===== config.mk =====
export PLATFORM = ihp-sg13g2
export DESIGN_NAME = txgen
export DESIGN_NICKNAME = d
export VERILOG_FILES = /design/src/rtl/txgen.sv
export SDC_FILE = /design/constraint.sdc
export NUM_CORES = 1
export LEC_CHECK = 0
export BUFFER_PORTS_ARGS = -buffer_cell sg13g2_buf_4
export CORE_ASPECT_RATIO = 1.4
export CORE_MARGIN = 24
export CORE_UTILIZATION = 55
export CTS_BUF_LIST = sg13g2_buf_16
export DETAILED_ROUTE_END_ITERATION = 6
export GPL_TIMING_DRIVEN = 0
export HOLD_SLACK_MARGIN = 0.05
export PLACE_DENSITY = 0.79
export SLEW_MARGIN = 5
export SYNTH_ARGS = -nofsm -noshare
export SYNTH_HDL_FRONTEND = slang
export SYNTH_SLANG_ARGS = --single-unit
export TNS_END_PERCENT = 5

===== constraint.sdc =====
create_clock -name sys_clk -period 4.5 [get_ports sys_clk]
set_input_delay 0.9 -clock sys_clk [delete_from_list [all_inputs] [get_ports sys_clk]]
set_output_delay 0.9 -clock sys_clk [all_outputs]
set_load 0.005 [all_outputs]

===== src/rtl/txgen.sv =====
// txgen: bus response frame generator.
// Builds a 12-byte reply frame (AA 55 00 08 SID CMD D3 D2 D1 D0 CRC_L CRC_H)
// and hands it to a UART byte transmitter one byte at a time. The CRC is
// CRC-16/MODBUS over SID..D0. A one-entry pending buffer holds a request that
// arrives while a frame is in flight.
// Ports:
//   sys_clk, sys_rst      clock, async active-low reset
//   ret_cmd/sid/data      reply contents, valid with ret_cmd_flg
//   ret_cmd_flg           one-cycle request strobe
//   tx_data, tx_flag      byte + strobe to the UART
//   tx_done               UART byte-complete pulse
//   busy                  frame in progress
//   frame_done            pulse after the last byte completes
//   req_ovf               pulse when a request is dropped
//   tx_err                pulse when a frame is aborted on UART timeout
module txgen #(
  parameter int unsigned TX_TIMEOUT = 100000
) (
  input  logic        sys_clk,
  input  logic        sys_rst,
  input  logic [7:0]  ret_cmd,
  input  logic [7:0]  ret_sid,
  input  logic [31:0] ret_data,
  input  logic        ret_cmd_flg,
  output logic [7:0]  tx_data,
  output logic        tx_flag,
  input  logic        tx_done,
  output logic        busy,
  output logic        frame_done,
  output logic        req_ovf,
  output logic        tx_err
);

  localparam int unsigned TW = (TX_TIMEOUT > 1) ? $clog2(TX_TIMEOUT) : 1;
  localparam int unsigned IW = 4;
  localparam int unsigned CW = 16;
  localparam logic [IW-1:0] LAST_IDX = IW'(11);
  localparam logic [TW-1:0] TMO_LAST = TW'(TX_TIMEOUT - 1);
  localparam logic [CW-1:0] CRC_INIT = 16'hFFFF;

  typedef enum logic [1:0] {S_IDLE, S_SEND, S_WAIT} state_t;

  state_t state, next_state;

  logic [7:0]    act_cmd, act_sid, pend_cmd, pend_sid;
  logic [31:0]   act_data, pend_data;
  logic          pend_vld;
  logic [IW-1:0] idx;
  logic [TW-1:0] timer;
  logic [CW-1:0] crc;
  logic [7:0]    cur_byte_c;

  logic start_c, done_c, last_c, tmo_c, chain_c, busy_req_c;
  logic load_in_c, load_pend_c, capture_c, ovf_c, crc_cov_c;
  logic flag_d, busy_d, frame_done_d, ovf_d, err_d;

  // One full byte of CRC-16/MODBUS (reflected 0xA001).
  function automatic logic [CW-1:0] crc_step(input logic [CW-1:0] crc_in, input logic [7:0] din);
    logic [CW-1:0] c;
    c = crc_in ^ {8'h00, din};
    for (int i = 0; i < 8; i++) begin
      c = c[0] ? ((c >> 1) ^ 16'hA001) : (c >> 1);
    end
    return c;
  endfunction

  // Frame byte selected by the current index.
  always_comb begin
    cur_byte_c = 8'h00;
    case (idx)
      4'd0:    cur_byte_c = 8'hAA;
      4'd1:    cur_byte_c = 8'h55;
      4'd2:    cur_byte_c = 8'h00;
      4'd3:    cur_byte_c = 8'h08;
      4'd4:    cur_byte_c = act_sid;
      4'd5:    cur_byte_c = act_cmd;
      4'd6:    cur_byte_c = act_data[31:24];
      4'd7:    cur_byte_c = act_data[23:16];
      4'd8:    cur_byte_c = act_data[15:8];
      4'd9:    cur_byte_c = act_data[7:0];
      4'd10:   cur_byte_c = crc[7:0];
      4'd11:   cur_byte_c = crc[15:8];
      default: cur_byte_c = 8'h00;
    endcase
  end

  // Control decode. At the last tx_done a request arriving with the pending
  // slot empty starts the next frame directly, otherwise it would be parked in
  // pending while the FSM falls back to IDLE and never be served.
  always_comb begin
    start_c     = (state == S_IDLE) && ret_cmd_flg;
    done_c      = (state == S_WAIT) && tx_done;
    last_c      = done_c && (idx == LAST_IDX);
    tmo_c       = (state == S_WAIT) && !tx_done && (timer == TMO_LAST);
    chain_c     = last_c && (pend_vld || ret_cmd_flg);
    busy_req_c  = (state != S_IDLE) && ret_cmd_flg;
    load_pend_c = chain_c && pend_vld;
    load_in_c   = start_c || (chain_c && !pend_vld);
    capture_c   = busy_req_c && !tmo_c && (last_c ? pend_vld : !pend_vld);
    ovf_c       = busy_req_c && (tmo_c || (!last_c && pend_vld));
    crc_cov_c   = (idx >= IW'(4)) && (idx <= IW'(9));
  end

  // State register.
  always_ff @(posedge sys_clk or negedge sys_rst) begin
    if (!sys_rst) state <= S_IDLE;
    else          state <= next_state;
  end

  // Next-state logic; tx_done beats a coincident timeout.
  always_comb begin
    next_state = state;
    case (state)
      S_IDLE: if (ret_cmd_flg) next_state = S_SEND;
      S_SEND: next_state = S_WAIT;
      S_WAIT: begin
        if (done_c) begin
          if (!last_c || chain_c) next_state = S_SEND;
          else                    next_state = S_IDLE;
        end else if (tmo_c) begin
          next_state = S_IDLE;
        end
      end
      default: next_state = S_IDLE;
    endcase
  end

  // Output decode, registered below.
  always_comb begin
    flag_d       = (state == S_SEND);
    busy_d       = (next_state != S_IDLE);
    frame_done_d = last_c;
    ovf_d        = ovf_c;
    err_d        = tmo_c;
  end

  // Output registers.
  always_ff @(posedge sys_clk or negedge sys_rst) begin
    if (!sys_rst) begin
      tx_data    <= 8'h00;
      tx_flag    <= 1'b0;
      busy       <= 1'b0;
      frame_done <= 1'b0;
      req_ovf    <= 1'b0;
      tx_err     <= 1'b0;
    end else begin
      tx_flag    <= flag_d;
      busy       <= busy_d;
      frame_done <= frame_done_d;
      req_ovf    <= ovf_d;
      tx_err     <= err_d;
      if (flag_d) tx_data <= cur_byte_c;
    end
  end

  // Active frame registers, byte index, timeout counter and CRC.
  always_ff @(posedge sys_clk or negedge sys_rst) begin
    if (!sys_rst) begin
      act_cmd  <= 8'h00;
      act_sid  <= 8'h00;
      act_data <= 32'h0;
      idx      <= '0;
      timer    <= '0;
      crc      <= CRC_INIT;
    end else begin
      if (load_in_c) begin
        act_cmd  <= ret_cmd;
        act_sid  <= ret_sid;
        act_data <= ret_data;
      end else if (load_pend_c) begin
        act_cmd  <= pend_cmd;
        act_sid  <= pend_sid;
        act_data <= pend_data;
      end

      if (load_in_c || load_pend_c)  idx <= '0;
      else if (done_c && !last_c)    idx <= idx + IW'(1);

      if (state == S_SEND)      timer <= '0;
      else if (state == S_WAIT) timer <= timer + TW'(1);

      if (load_in_c || load_pend_c)          crc <= CRC_INIT;
      else if (state == S_SEND && crc_cov_c) crc <= crc_step(crc, cur_byte_c);
    end
  end

  // One-entry pending buffer.
  always_ff @(posedge sys_clk or negedge sys_rst) begin
    if (!sys_rst) begin
      pend_vld  <= 1'b0;
      pend_cmd  <= 8'h00;
      pend_sid  <= 8'h00;
      pend_data <= 32'h0;
    end else if (capture_c) begin
      pend_vld  <= 1'b1;
      pend_cmd  <= ret_cmd;
      pend_sid  <= ret_sid;
      pend_data <= ret_data;
    end else if (tmo_c || load_pend_c) begin
      pend_vld  <= 1'b0;
    end
  end

endmodule


==> flow_summary.ini, run 1 <==
[sta]
hold_viol = 0
setup_violations = 0
tightest_slew_ps = 507
setup_slack_ps = 1590
fin_skew_ps = 13.1
maxSlewViolCount = 0
fmax_mhz = 344
period_share_pct = 64.6
fin_tns_setup_ps = 0
drv_fanout = 1
rsz0062_at_grt = no
slew_headroom_pct = 79.8
finalCriticalPeriod_ps = 2910

[finish]
areaGrowthSynthToFinish_pct = 27.1
nNetsFinal = 1033
num_antenna_cells = 0
layout-drive-gt1-share_pct = 16.2

[route]
wirelength_metal2_mm = 15.2
dr_wl_metal4_mm = 2.26
drc_errors = 0
dr_wl_metal3_mm = 11.3
wirelength_mm = 28.8
drt_iter0_drc = 477
vias = 6420
dr.pass1.iters = 4
antenna_left = 0
wire_per_inst_um = 29.1
routed_via_density = 6.48

[worst_setup_path]
cp.required_ps = 4670
end_kind = register
rr_worst_depth = 16
crit_type = reg -> reg
cp.arrival_ps = 3080
path_max_fanout = 8
crit_path_start_kind = register

[pwr]
p_total_mw = 6.41
vdd_ir_drop_max_mv = 5.23
power.leakage_nw = 617
power_density_mw_per_mm2 = 362

[clocking]
cts-root-buf = buf_16
cts_max_level = 5
clk_path_buf_depth = 3
cts_resized = 0
cts_buffers = 49
cts_setup_buffers = 0
clkSlewWorstSetupHoldPaths_ps = 20
cts_hold_buf = 0
insertion_delay_ps = 290
cts_tree = built
cts_sinks = 149

[grt]
grt_max_degree = 17
grt_pass1_wl_mm = 44.3
grt_pass1_vias = 6388
overflow = 0
grt_usage_pct = 9.06
antenna_found_initial = 0

[synthesis]
yosys_most_used_dff = dfrbpq_1
ys_ff_latch = 149
synth_nets = 841
syn_avg_cell_area_um2 = 17.7
syn_area_mm2 = 0.0139
ys_types = 34
yosys_warnings = 1
ys_seq_area_share_pct = 52.4
synthCells = 789

[outcome]
violations = max-fanout violations
status = complete, but fails checks

[floorplan]
dieArea_mm2 = 0.0431
ios = 65
die_width_um = 183
start_util_pct = 56.0
taps = 0
core_mm2 = 0.0249
die_h_um = 236
rows = 49

[placement]
port_buffers = 64
dp_hpwl_mm = 21.5
pre_cts_ws_ps = 1620
gp_congestion = 0.500

[hold_path]
hold_class = reg -> reg
hold_depth = 2

[run]
drv_cap = 0
==> cell usage after synthesis, types with 11 or more instances <==
master	number	area, µm²
nor2b_1	13	118
nor3_1	12	109
dfrbpq_1	149	7300
a22oi_1	12	130
buf_2	11	99.8
a21oi_1	75	680
and2_1	66	599
buf_1	27	196
xnor2_1	19	276
nand2b_1	11	99.8
nand3_1	36	327
o21ai_1	102	925
nor2_1	30	218
mux2_1	56	1020
nand2_1	77	559
inv_1	24	131
==> worst paths after layout <==
kind | start | end | slack, ps
max in group asynchronous | sys_rst | pend_data[13]$_DFFE_PN0P_ | 2600
worst max register to register | idx[3]$_DFFE_PN0P_ | pend_cmd[4]$_DFFE_PN0P_ | 1590
worst max-delay path | idx[3]$_DFFE_PN0P_ | pend_cmd[4]$_DFFE_PN0P_ | 1590
worst min-delay path | tx_data[7]$_DFFE_PN0P_ | tx_data[7]$_DFFE_PN0P_ | 280
min in group asynchronous | sys_rst | idx[1]$_DFFE_PN0P_ | 1130
worst min register to register | tx_data[7]$_DFFE_PN0P_ | tx_data[7]$_DFFE_PN0P_ | 280
==> state kept, by name, indices dropped and copies added, names as in the netlist <==
register / cells
act_data: 32
pend_data: 32
timer: 17
crc: 16
act_cmd: 8
act_sid: 8
pend_cmd: 8
pend_sid: 8
tx_data: 8
idx: 4
state: 2
busy: 1
frame_done: 1
pend_vld: 1
req_ovf: 1
tx_err: 1
tx_flag: 1
==> per-stage QoR <==
| stage | utilization, % | instances | hold slack [ps] | area, µm² |
|---|---|---|---|---|
| final | 71.1 | 990 | 282 | 17700 |
| after global routing | 71.1 | 990 | 295 | 17700 |
| after CTS | 71.1 | 990 | 283 | 17700 |
| after detailed placement | 61.9 | 930 | 278 | 15400 |
| after global placement | 59.7 | 853 | 273 | 14900 |
| after floorplan | - | 789 | 260 | 13900 |
==> critical path, cell delays in order, from the launching register on <==
cell	delay [ps]
dfrbpq_1	210
buf_16	90
buf_1	190
nor2b_2	190
buf_8	90
buf_1	180
and2_1	160
buf_8	90
nand4_1	200
nor2_1	190
or4_1	130
buf_2	110
buf_8	100
buf_1	230
buf_4	200
buf_1	220
mux2_1	210
==> cell type report <==
class / instances / area, µm²
sequential: 149 / 7300
clock buffer: 49 / 2220
multi-input combinational: 555 / 5690
buffer: 60 / 798
timing repair buffer: 141 / 1490
clock inverter: 11 / 59.9
fill: 1057 / 7190
inverter: 25 / 138
==> power by group <==
group	switching (mW)	internal, mW
sequential	0.171	2.42
combinational	0.908	0.767
clock	0.557	1.58
total	1.64	4.77
==> cells in the final DEF (no fill, tap or decap) <==
master,n
a21o_1,7
a21oi_1,75
a221oi_1,8
a22oi_1,12
and2_1,66
and4_1,1
buf_1,104
buf_16,52
buf_2,11
buf_4,73
buf_8,10
dfrbpq_1,149
inv_1,35
inv_2,1
mux2_1,56
mux2_2,7
nand2_1,77
nand2_2,1
nand2b_1,11
nand2b_2,1
nand3_1,36
nand3b_1,2
nand4_1,5
nor2_1,30
nor2_2,2
nor2b_1,13
nor2b_2,2
nor3_1,12
nor4_1,1
o21ai_1,102
or2_1,3
or4_1,1
xnor2_1,19
xor2_1,5
==> layer usage <==
layer,share of wire (%),global-route usage (%)
Metal2,53,24.2
Metal3,39,12.4
Metal4,7.9,1.29
Metal5,0.11,0
==> logic make-up after synthesis <==
group           count (synthesis)  synth area share, %
compound gates                204                 13.9
mux                            63                 8.30
simple gates                  264                 16.1
flops                         149                 52.4
xor+xnor                       24                 2.50
buf+inv                        85                 6.72
(Power assumes the default switching activity.)
==> run 2, diff against run 1 <==
--- a/config.mk
+++ b/config.mk
@@ -5,15 +5,16 @@
 export SDC_FILE = /design/constraint.sdc
 export NUM_CORES = 1
 export LEC_CHECK = 0
+export ABC_AREA = 1
 export BUFFER_PORTS_ARGS = -buffer_cell sg13g2_buf_4
 export CORE_ASPECT_RATIO = 1.4
 export CORE_MARGIN = 24
-export CORE_UTILIZATION = 55
+export CORE_UTILIZATION = 54
 export CTS_BUF_LIST = sg13g2_buf_16
 export DETAILED_ROUTE_END_ITERATION = 6
 export GPL_TIMING_DRIVEN = 0
 export HOLD_SLACK_MARGIN = 0.05
-export PLACE_DENSITY = 0.79
+export PLACE_DENSITY = 0.82
 export SLEW_MARGIN = 5
 export SYNTH_ARGS = -nofsm -noshare
 export SYNTH_HDL_FRONTEND = slang
==> constraint.sdc (replaced) <==
create_clock -name sys_clk -period 2.46 [get_ports sys_clk]
set_input_delay 0.492 -clock sys_clk [delete_from_list [all_inputs] [get_ports sys_clk]]
set_output_delay 0.492 -clock sys_clk [all_outputs]
set_load 0.005 [all_outputs]
==> run 2 against run 1 <==
Largest power group unchanged; critical path type unchanged; total power rose by 73%; the flow still finishes with violations (max-fanout violations); cell count up 2.8%; global-route usage grew 0.40 points; hold slack improved by 7.1 ps; highest routed layer unchanged; non-clock buffer count is 45 lower.
==> flow_summary.ini, run 2 <==
[placement]
placed_area_mm2 = 0.0147
gp_congestion = 0.492
dp_hpwl_mm = 21.6
port_buffers = 64
dp.cells = 958

[grt]
grt_pass1_vias = 6531
overflow = 0
antenna_found_initial = 0
grt_max_degree = 17
grt_pass1_wl_mm = 45.4
grt_usage_pct = 9.46

[finish]
instances_no_fill = 1018
multiInputGateArea_mm2 = 0.00503
final_cell_mix = dfrbpq_1 (149), inv_1 (140), nand2_1 (129)
layout_commonest_cell = dfrbpq_1
design_area_mm2 = 0.0170
num_antenna_cells = 0
areaGrowthSynthToFinish_pct = 27.3
seq_area_mm2 = 0.00730
layout-drive-gt1-share_pct = 16.8
reg_top3 = act_data (32), pend_data (32), timer (17)
nNetsFinal = 1061
n_fill_cell = 1052

[sta]
drv_fanout = 1
finalCriticalPeriod_ps = 2340
period_share_pct = 95.0
fin_tns_setup_ps = 0
hold_viol = 0
fin_skew_ps = 11.1
rsz0062_at_grt = no
fmax_mhz = 428
slew_headroom_pct = 87.1
tightest_slew_ps = 323
hold_slack_ps = 289
maxSlewViolCount = 0
setup_violations = 0

[floorplan]
rows = 48
die_h_um = 234
start_util_pct = 55.4
dieArea_mm2 = 0.0424
taps = 0
ios = 65
core_mm2 = 0.0241
die_width_um = 181

[run]
drv_cap = 0

[route]
drc_errors = 0
routed_via_density = 6.61
wirelength_mm = 29.7
antenna_left = 0
drt_iter0_drc = 530
dr.pass1.iters = 5
vias = 6725
wire_per_inst_um = 29.2

[synthesis]
syn_avg_cell_area_um2 = 16.0
synth_nets = 887
synth_top_area_cell = dfrbpq_1
ys_seq_area_share_pct = 54.6
yosys_warnings = 1
yosys_most_used_dff = dfrbpq_1
post-synth-top-area-fraction_pct = 54.6
synth_commonest_cells = dfrbpq_1 (149), nand2_1 (130), inv_1 (129), a21oi_1 (71), a22oi_1 (56)
syn_area_mm2 = 0.0134
ys_ff_latch = 149
yosysMostFrequentCell = dfrbpq_1
yosys-top-cells-area = dfrbpq_1 (55%), nand2_1 (7.1%), inv_1 (5.3%)
synthCells = 835
ys_types = 31

[worst_setup_path]
crit_path_cell_trace = inv_2, nor2_2, buf_1, nand2_1, inv_2, a221oi_1, nand4_1, xnor2_1, inv_1, nand3_1, nand3_1, nand3_1, nand2_2, nand2_2, nand3_1, nand2_1
crit_path_start_kind = register
end_kind = register
path_max_fanout = 8
max_stage_delay_ps = 310
cp.arrival_ps = 2510
cp.required_ps = 2630
path_buf_inv = 4
cpMostUsedCell = nand3_1
cp_top_family = simple AND/OR/NAND/NOR gates
crit_type = reg -> reg
slowest_stage = nand4_1

[outcome]
status = complete, but fails checks
violations = max-fanout violations

[clocking]
clk_path_buf_depth = 3
cts_tree = built
insertion_delay_ps = 290
cts_sinks = 149
cts_buffers = 49
cts_max_level = 5
cts_hold_buf = 0
cts-root-buf = buf_16
cts_setup_buffers = 0
clkSlewWorstSetupHoldPaths_ps = 20

[pwr]
power.leakage_nw = 591
vdd_ir_drop_max_mv = 17.6
power_density_mw_per_mm2 = 653

[hold_path]
hold_class = reg -> reg
==> run 2: changes by cell type in the layout (fill, tap and decap cells not counted), moves of 27 or more <==
cell	before	now
nand2_2	1	28
a22oi_1	12	56
nand2_1	77	129
and2_1	66	2
o21ai_1	102	45
inv_1	35	140
==> run 2: cells by family after synthesis <==
family | Yosys count | share of synthesized area (%)
and+or+nand+nor | 289 | 18.1
buffers and inverters | 169 | 7.78
xor gates and xnor gates | 10 | 1.09
AOI/OAI and AO/OA | 180 | 13.3
muxes | 38 | 5.16
DFF | 149 | 54.6
==> run 2: tightest hold or removal path, stage by stage (launching register included) <==
cell      delay (ps)
dfrbpq_1         170
nand2_1           40
o21ai_1           40
==> run 2: final timing paths <==
check	from	to	slack (ps)	cells after the start
worst max-delay path	idx[3]$_DFFE_PN0P_	crc[12]$_DFFE_PN1P_	120	16
worst min-delay path	pend_data[21]$_DFFE_PN0P_	pend_data[21]$_DFFE_PN0P_	290	2
worst max register to register	idx[3]$_DFFE_PN0P_	crc[12]$_DFFE_PN1P_	120	16
worst min register to register	pend_data[21]$_DFFE_PN0P_	pend_data[21]$_DFFE_PN0P_	290	2
max in group asynchronous	sys_rst	act_data[18]$_DFFE_PN0P_	1100	5
min in group asynchronous	sys_rst	pend_cmd[5]$_DFFE_PN0P_	770	3
==> run 2: where the power goes <==
group	internal [mW]	switching (mW)
sequential	4.28	0.283
combinational	0.982	1.66
clock	2.89	1.02
==> run 2: layout make-up <==
class / count / share of cell area, %
buffer: 33 / 1.62
clock buffer: 49 / 13.1
clock inverter: 11 / 0.352
inverter: 136 / 4.49
multi-input combinational: 517 / 29.6
sequential: 149 / 42.9
timing repair buffer: 123 / 8.00
==> run 2: routing by layer <==
layer   global-route usage (%)  wire length (µm)  vias to the layer above
Metal3                    12.8             11600                      363
Metal2                    25.6             15400                     3112
Metal4                    1.14              2690                        4
Metal5                       0                 9                        -
Metal1                       -                 -                     3246
==> run 2: metrics by stage <==
step                      setup slack, ps  power (mW)  utilization (%)
after floorplan                       759        6.26                -
after CTS                            71.0        11.1             70.5
after global routing                 2.24        11.5             70.5
after detailed placement             81.8        7.12             61.0
final                                 122        11.1             70.5
after global placement                401        6.92             59.3
==> run 2: timing repair <==
action	CTS	global route
setup endpoints to repair	0	24
gates resized for setup	0	3
hold endpoints to repair	0	0
==> run 3, diff against run 2 <==
--- a/config.mk
+++ b/config.mk
@@ -14,7 +14,7 @@
 export DETAILED_ROUTE_END_ITERATION = 6
 export GPL_TIMING_DRIVEN = 0
 export HOLD_SLACK_MARGIN = 0.05
-export PLACE_DENSITY = 0.82
+export PLACE_DENSITY = 0.81
 export SLEW_MARGIN = 5
 export SYNTH_ARGS = -nofsm -noshare
 export SYNTH_HDL_FRONTEND = slang
==> run 3 against run 2 <==
Combinational power about the same; sequential share of layout area is the same; core utilization stayed put; clock power barely moved; non-clock buffer count unchanged; maximum frequency grew 3.2%; setup slack gained 73 ps; first-iteration DRC count increased by 0.75%; largest power group unchanged; the run still ends with max-fanout violations unresolved; critical endpoint unchanged; register-to-register slack improved by 70 ps; critical path type unchanged; hold slack improved by 2.6 ps.
==> flow_summary.ini, run 3 (same netlist as run 2, synthesis figures left out) <==
[grt]
grt_pass1_wl_mm = 45.4
grt_usage_pct = 9.41
antenna_found_initial = 0
grt_max_degree = 17
overflow = 0
grt_pass1_vias = 6589

[clocking]
cts_hold_buf = 0
clkSlewWorstSetupHoldPaths_ps = 20
cts_tree = built
cts-root-buf = buf_16
cts_buffers = 49
cts_sinks = 149
insertion_delay_ps = 290
cts_max_level = 5
clk_path_buf_depth = 3

[hold_path]
hold_depth = 2
hold_class = reg -> reg

[floorplan]
ios = 65
rows = 48
start_util_pct = 55.4
core_mm2 = 0.0241
dieArea_mm2 = 0.0424
taps = 0
die_width_um = 181
die_h_um = 234

[worst_setup_path]
cpMostUsedCell = nand3_1
slowest_stage = nand4_1
r2r_slack_ps = 200
reg2reg_from = idx[3]$_DFFE_PN0P_
critical_path.endpoint = crc[12]$_DFFE_PN1P_
crit_path_start_kind = register
end_kind = register
r2r_end = crc[12]$_DFFE_PN1P_
path_max_fanout = 8
cp.required_ps = 2630
setup.worst_path.start = idx[3]$_DFFE_PN0P_
crit_cells = 16
path_buf_inv = 4
max_stage_delay_ps = 300
cp_top_family = simple AND/OR/NAND/NOR gates
rr_worst_depth = 16
crit_path_cell_trace = inv_2, nor2_2, buf_1, nand2_1, inv_2, a221oi_1, nand4_1, xnor2_1, inv_1, nand3_1, nand3_1, nand3_1, nand2_2, nand2_2, nand3_1, nand2_1
cp.arrival_ps = 2430
crit_type = reg -> reg

[route]
dr_wl_metal4_mm = 2.90
antenna_left = 0
drt_iter0_drc = 534
dr.pass1.iters = 7
wirelength_metal2_mm = 15.3
wirelength_mm = 29.8
drc_errors = 0
dr_wl_metal3_mm = 11.5
vias = 6696
routed_via_density = 6.58
wire_per_inst_um = 29.3

[finish]
reg_top3 = act_data (32), pend_data (32), timer (17)
nNetsFinal = 1061
layout_commonest_cell = dfrbpq_1
areaGrowthSynthToFinish_pct = 27.3
n_fill_cell = 1049
seq_area_mm2 = 0.00730
num_antenna_cells = 0
layout-drive-gt1-share_pct = 16.8
multiInputGateArea_mm2 = 0.00503
final_cell_mix = dfrbpq_1 (149), inv_1 (140), nand2_1 (129)
design_area_mm2 = 0.0170

[sta]
fin_skew_ps = 10.6
hold_viol = 0
setup_violations = 0
period_share_pct = 92.1
slew_headroom_pct = 86.4
fmax_mhz = 442
rsz0062_at_grt = no
maxSlewViolCount = 0
tightest_slew_ps = 340
drv_fanout = 1
fin_tns_setup_ps = 0
finalCriticalPeriod_ps = 2260

[run]
drv_cap = 0

[pwr]
vdd_ir_drop_max_mv = 9.17
p_total_mw = 11.1
power_density_mw_per_mm2 = 653
power.leakage_nw = 591

[placement]
placed_area_mm2 = 0.0147
port_buffers = 64
dp_hpwl_mm = 21.7
gp_congestion = 0.490

[outcome]
violations = max-fanout violations
status = complete, but fails checks
[run 3: cell counts in the layout (fill, tap and decap cells not counted)]
Identical to the previous run, type by type.
[run 3: how the worst min path moves through the flow]
stage / start / end
finish: pend_data[7]$_DFFE_PN0P_ / pend_data[7]$_DFFE_PN0P_
global route: pend_data[20]$_DFFE_PN0P_ / act_data[20]$_DFFE_PN0P_
CTS: pend_data[20]$_DFFE_PN0P_ / act_data[20]$_DFFE_PN0P_
detailed placement: pend_cmd[6]$_DFFE_PN0P_ / pend_cmd[6]$_DFFE_PN0P_
global placement: pend_data[31]$_DFFE_PN0P_ / pend_data[31]$_DFFE_PN0P_
floorplan: crc[11]$_DFFE_PN1P_ / crc[11]$_DFFE_PN1P_
[run 3: cell type report]
cell class	instances	area share [%]
clock buffers	49	13.1
repair buffers	123	8.00
inverters	136	4.49
clock inverters	11	0.352
plain buffers	33	1.62
multi-input cells	517	29.6
flip-flops and latches	149	42.9
[run 3: timing repair]
action,CTS,global route
gates resized for setup,0,3
setup endpoints to repair,0,25
setup buffers,0,0
[run 3: tightest hold or removal path: cells and delay by family (launching register included)]
family          cells  cell delay, ps
compound gates      1              40
flops               1             170
simple gates        1              40
[run 3: metal layers]
metal / part of all wire (%) / GRT usage [%]
Metal2: 51 / 25.0
Metal5: 0.23 / 0
Metal3: 39 / 12.8
Metal4: 9.7 / 1.47
[run 3: report_power, final]
part | switching [mW] | internal [mW]
logic | 1.65 | 0.981
clock network | 1.03 | 2.89
registers | 0.277 | 4.28
[run 3: through the flow]
stage	std cells	setup WS (ps)	hold WS (ps)	utilization [%]
floorplan	835	759	268	-
global placement	899	410	278	59.3
detailed placement	958	124	282	61.0
CTS	1018	72.4	288	70.5
global route	1018	10.7	292	70.5
finish	1018	195	291	70.5
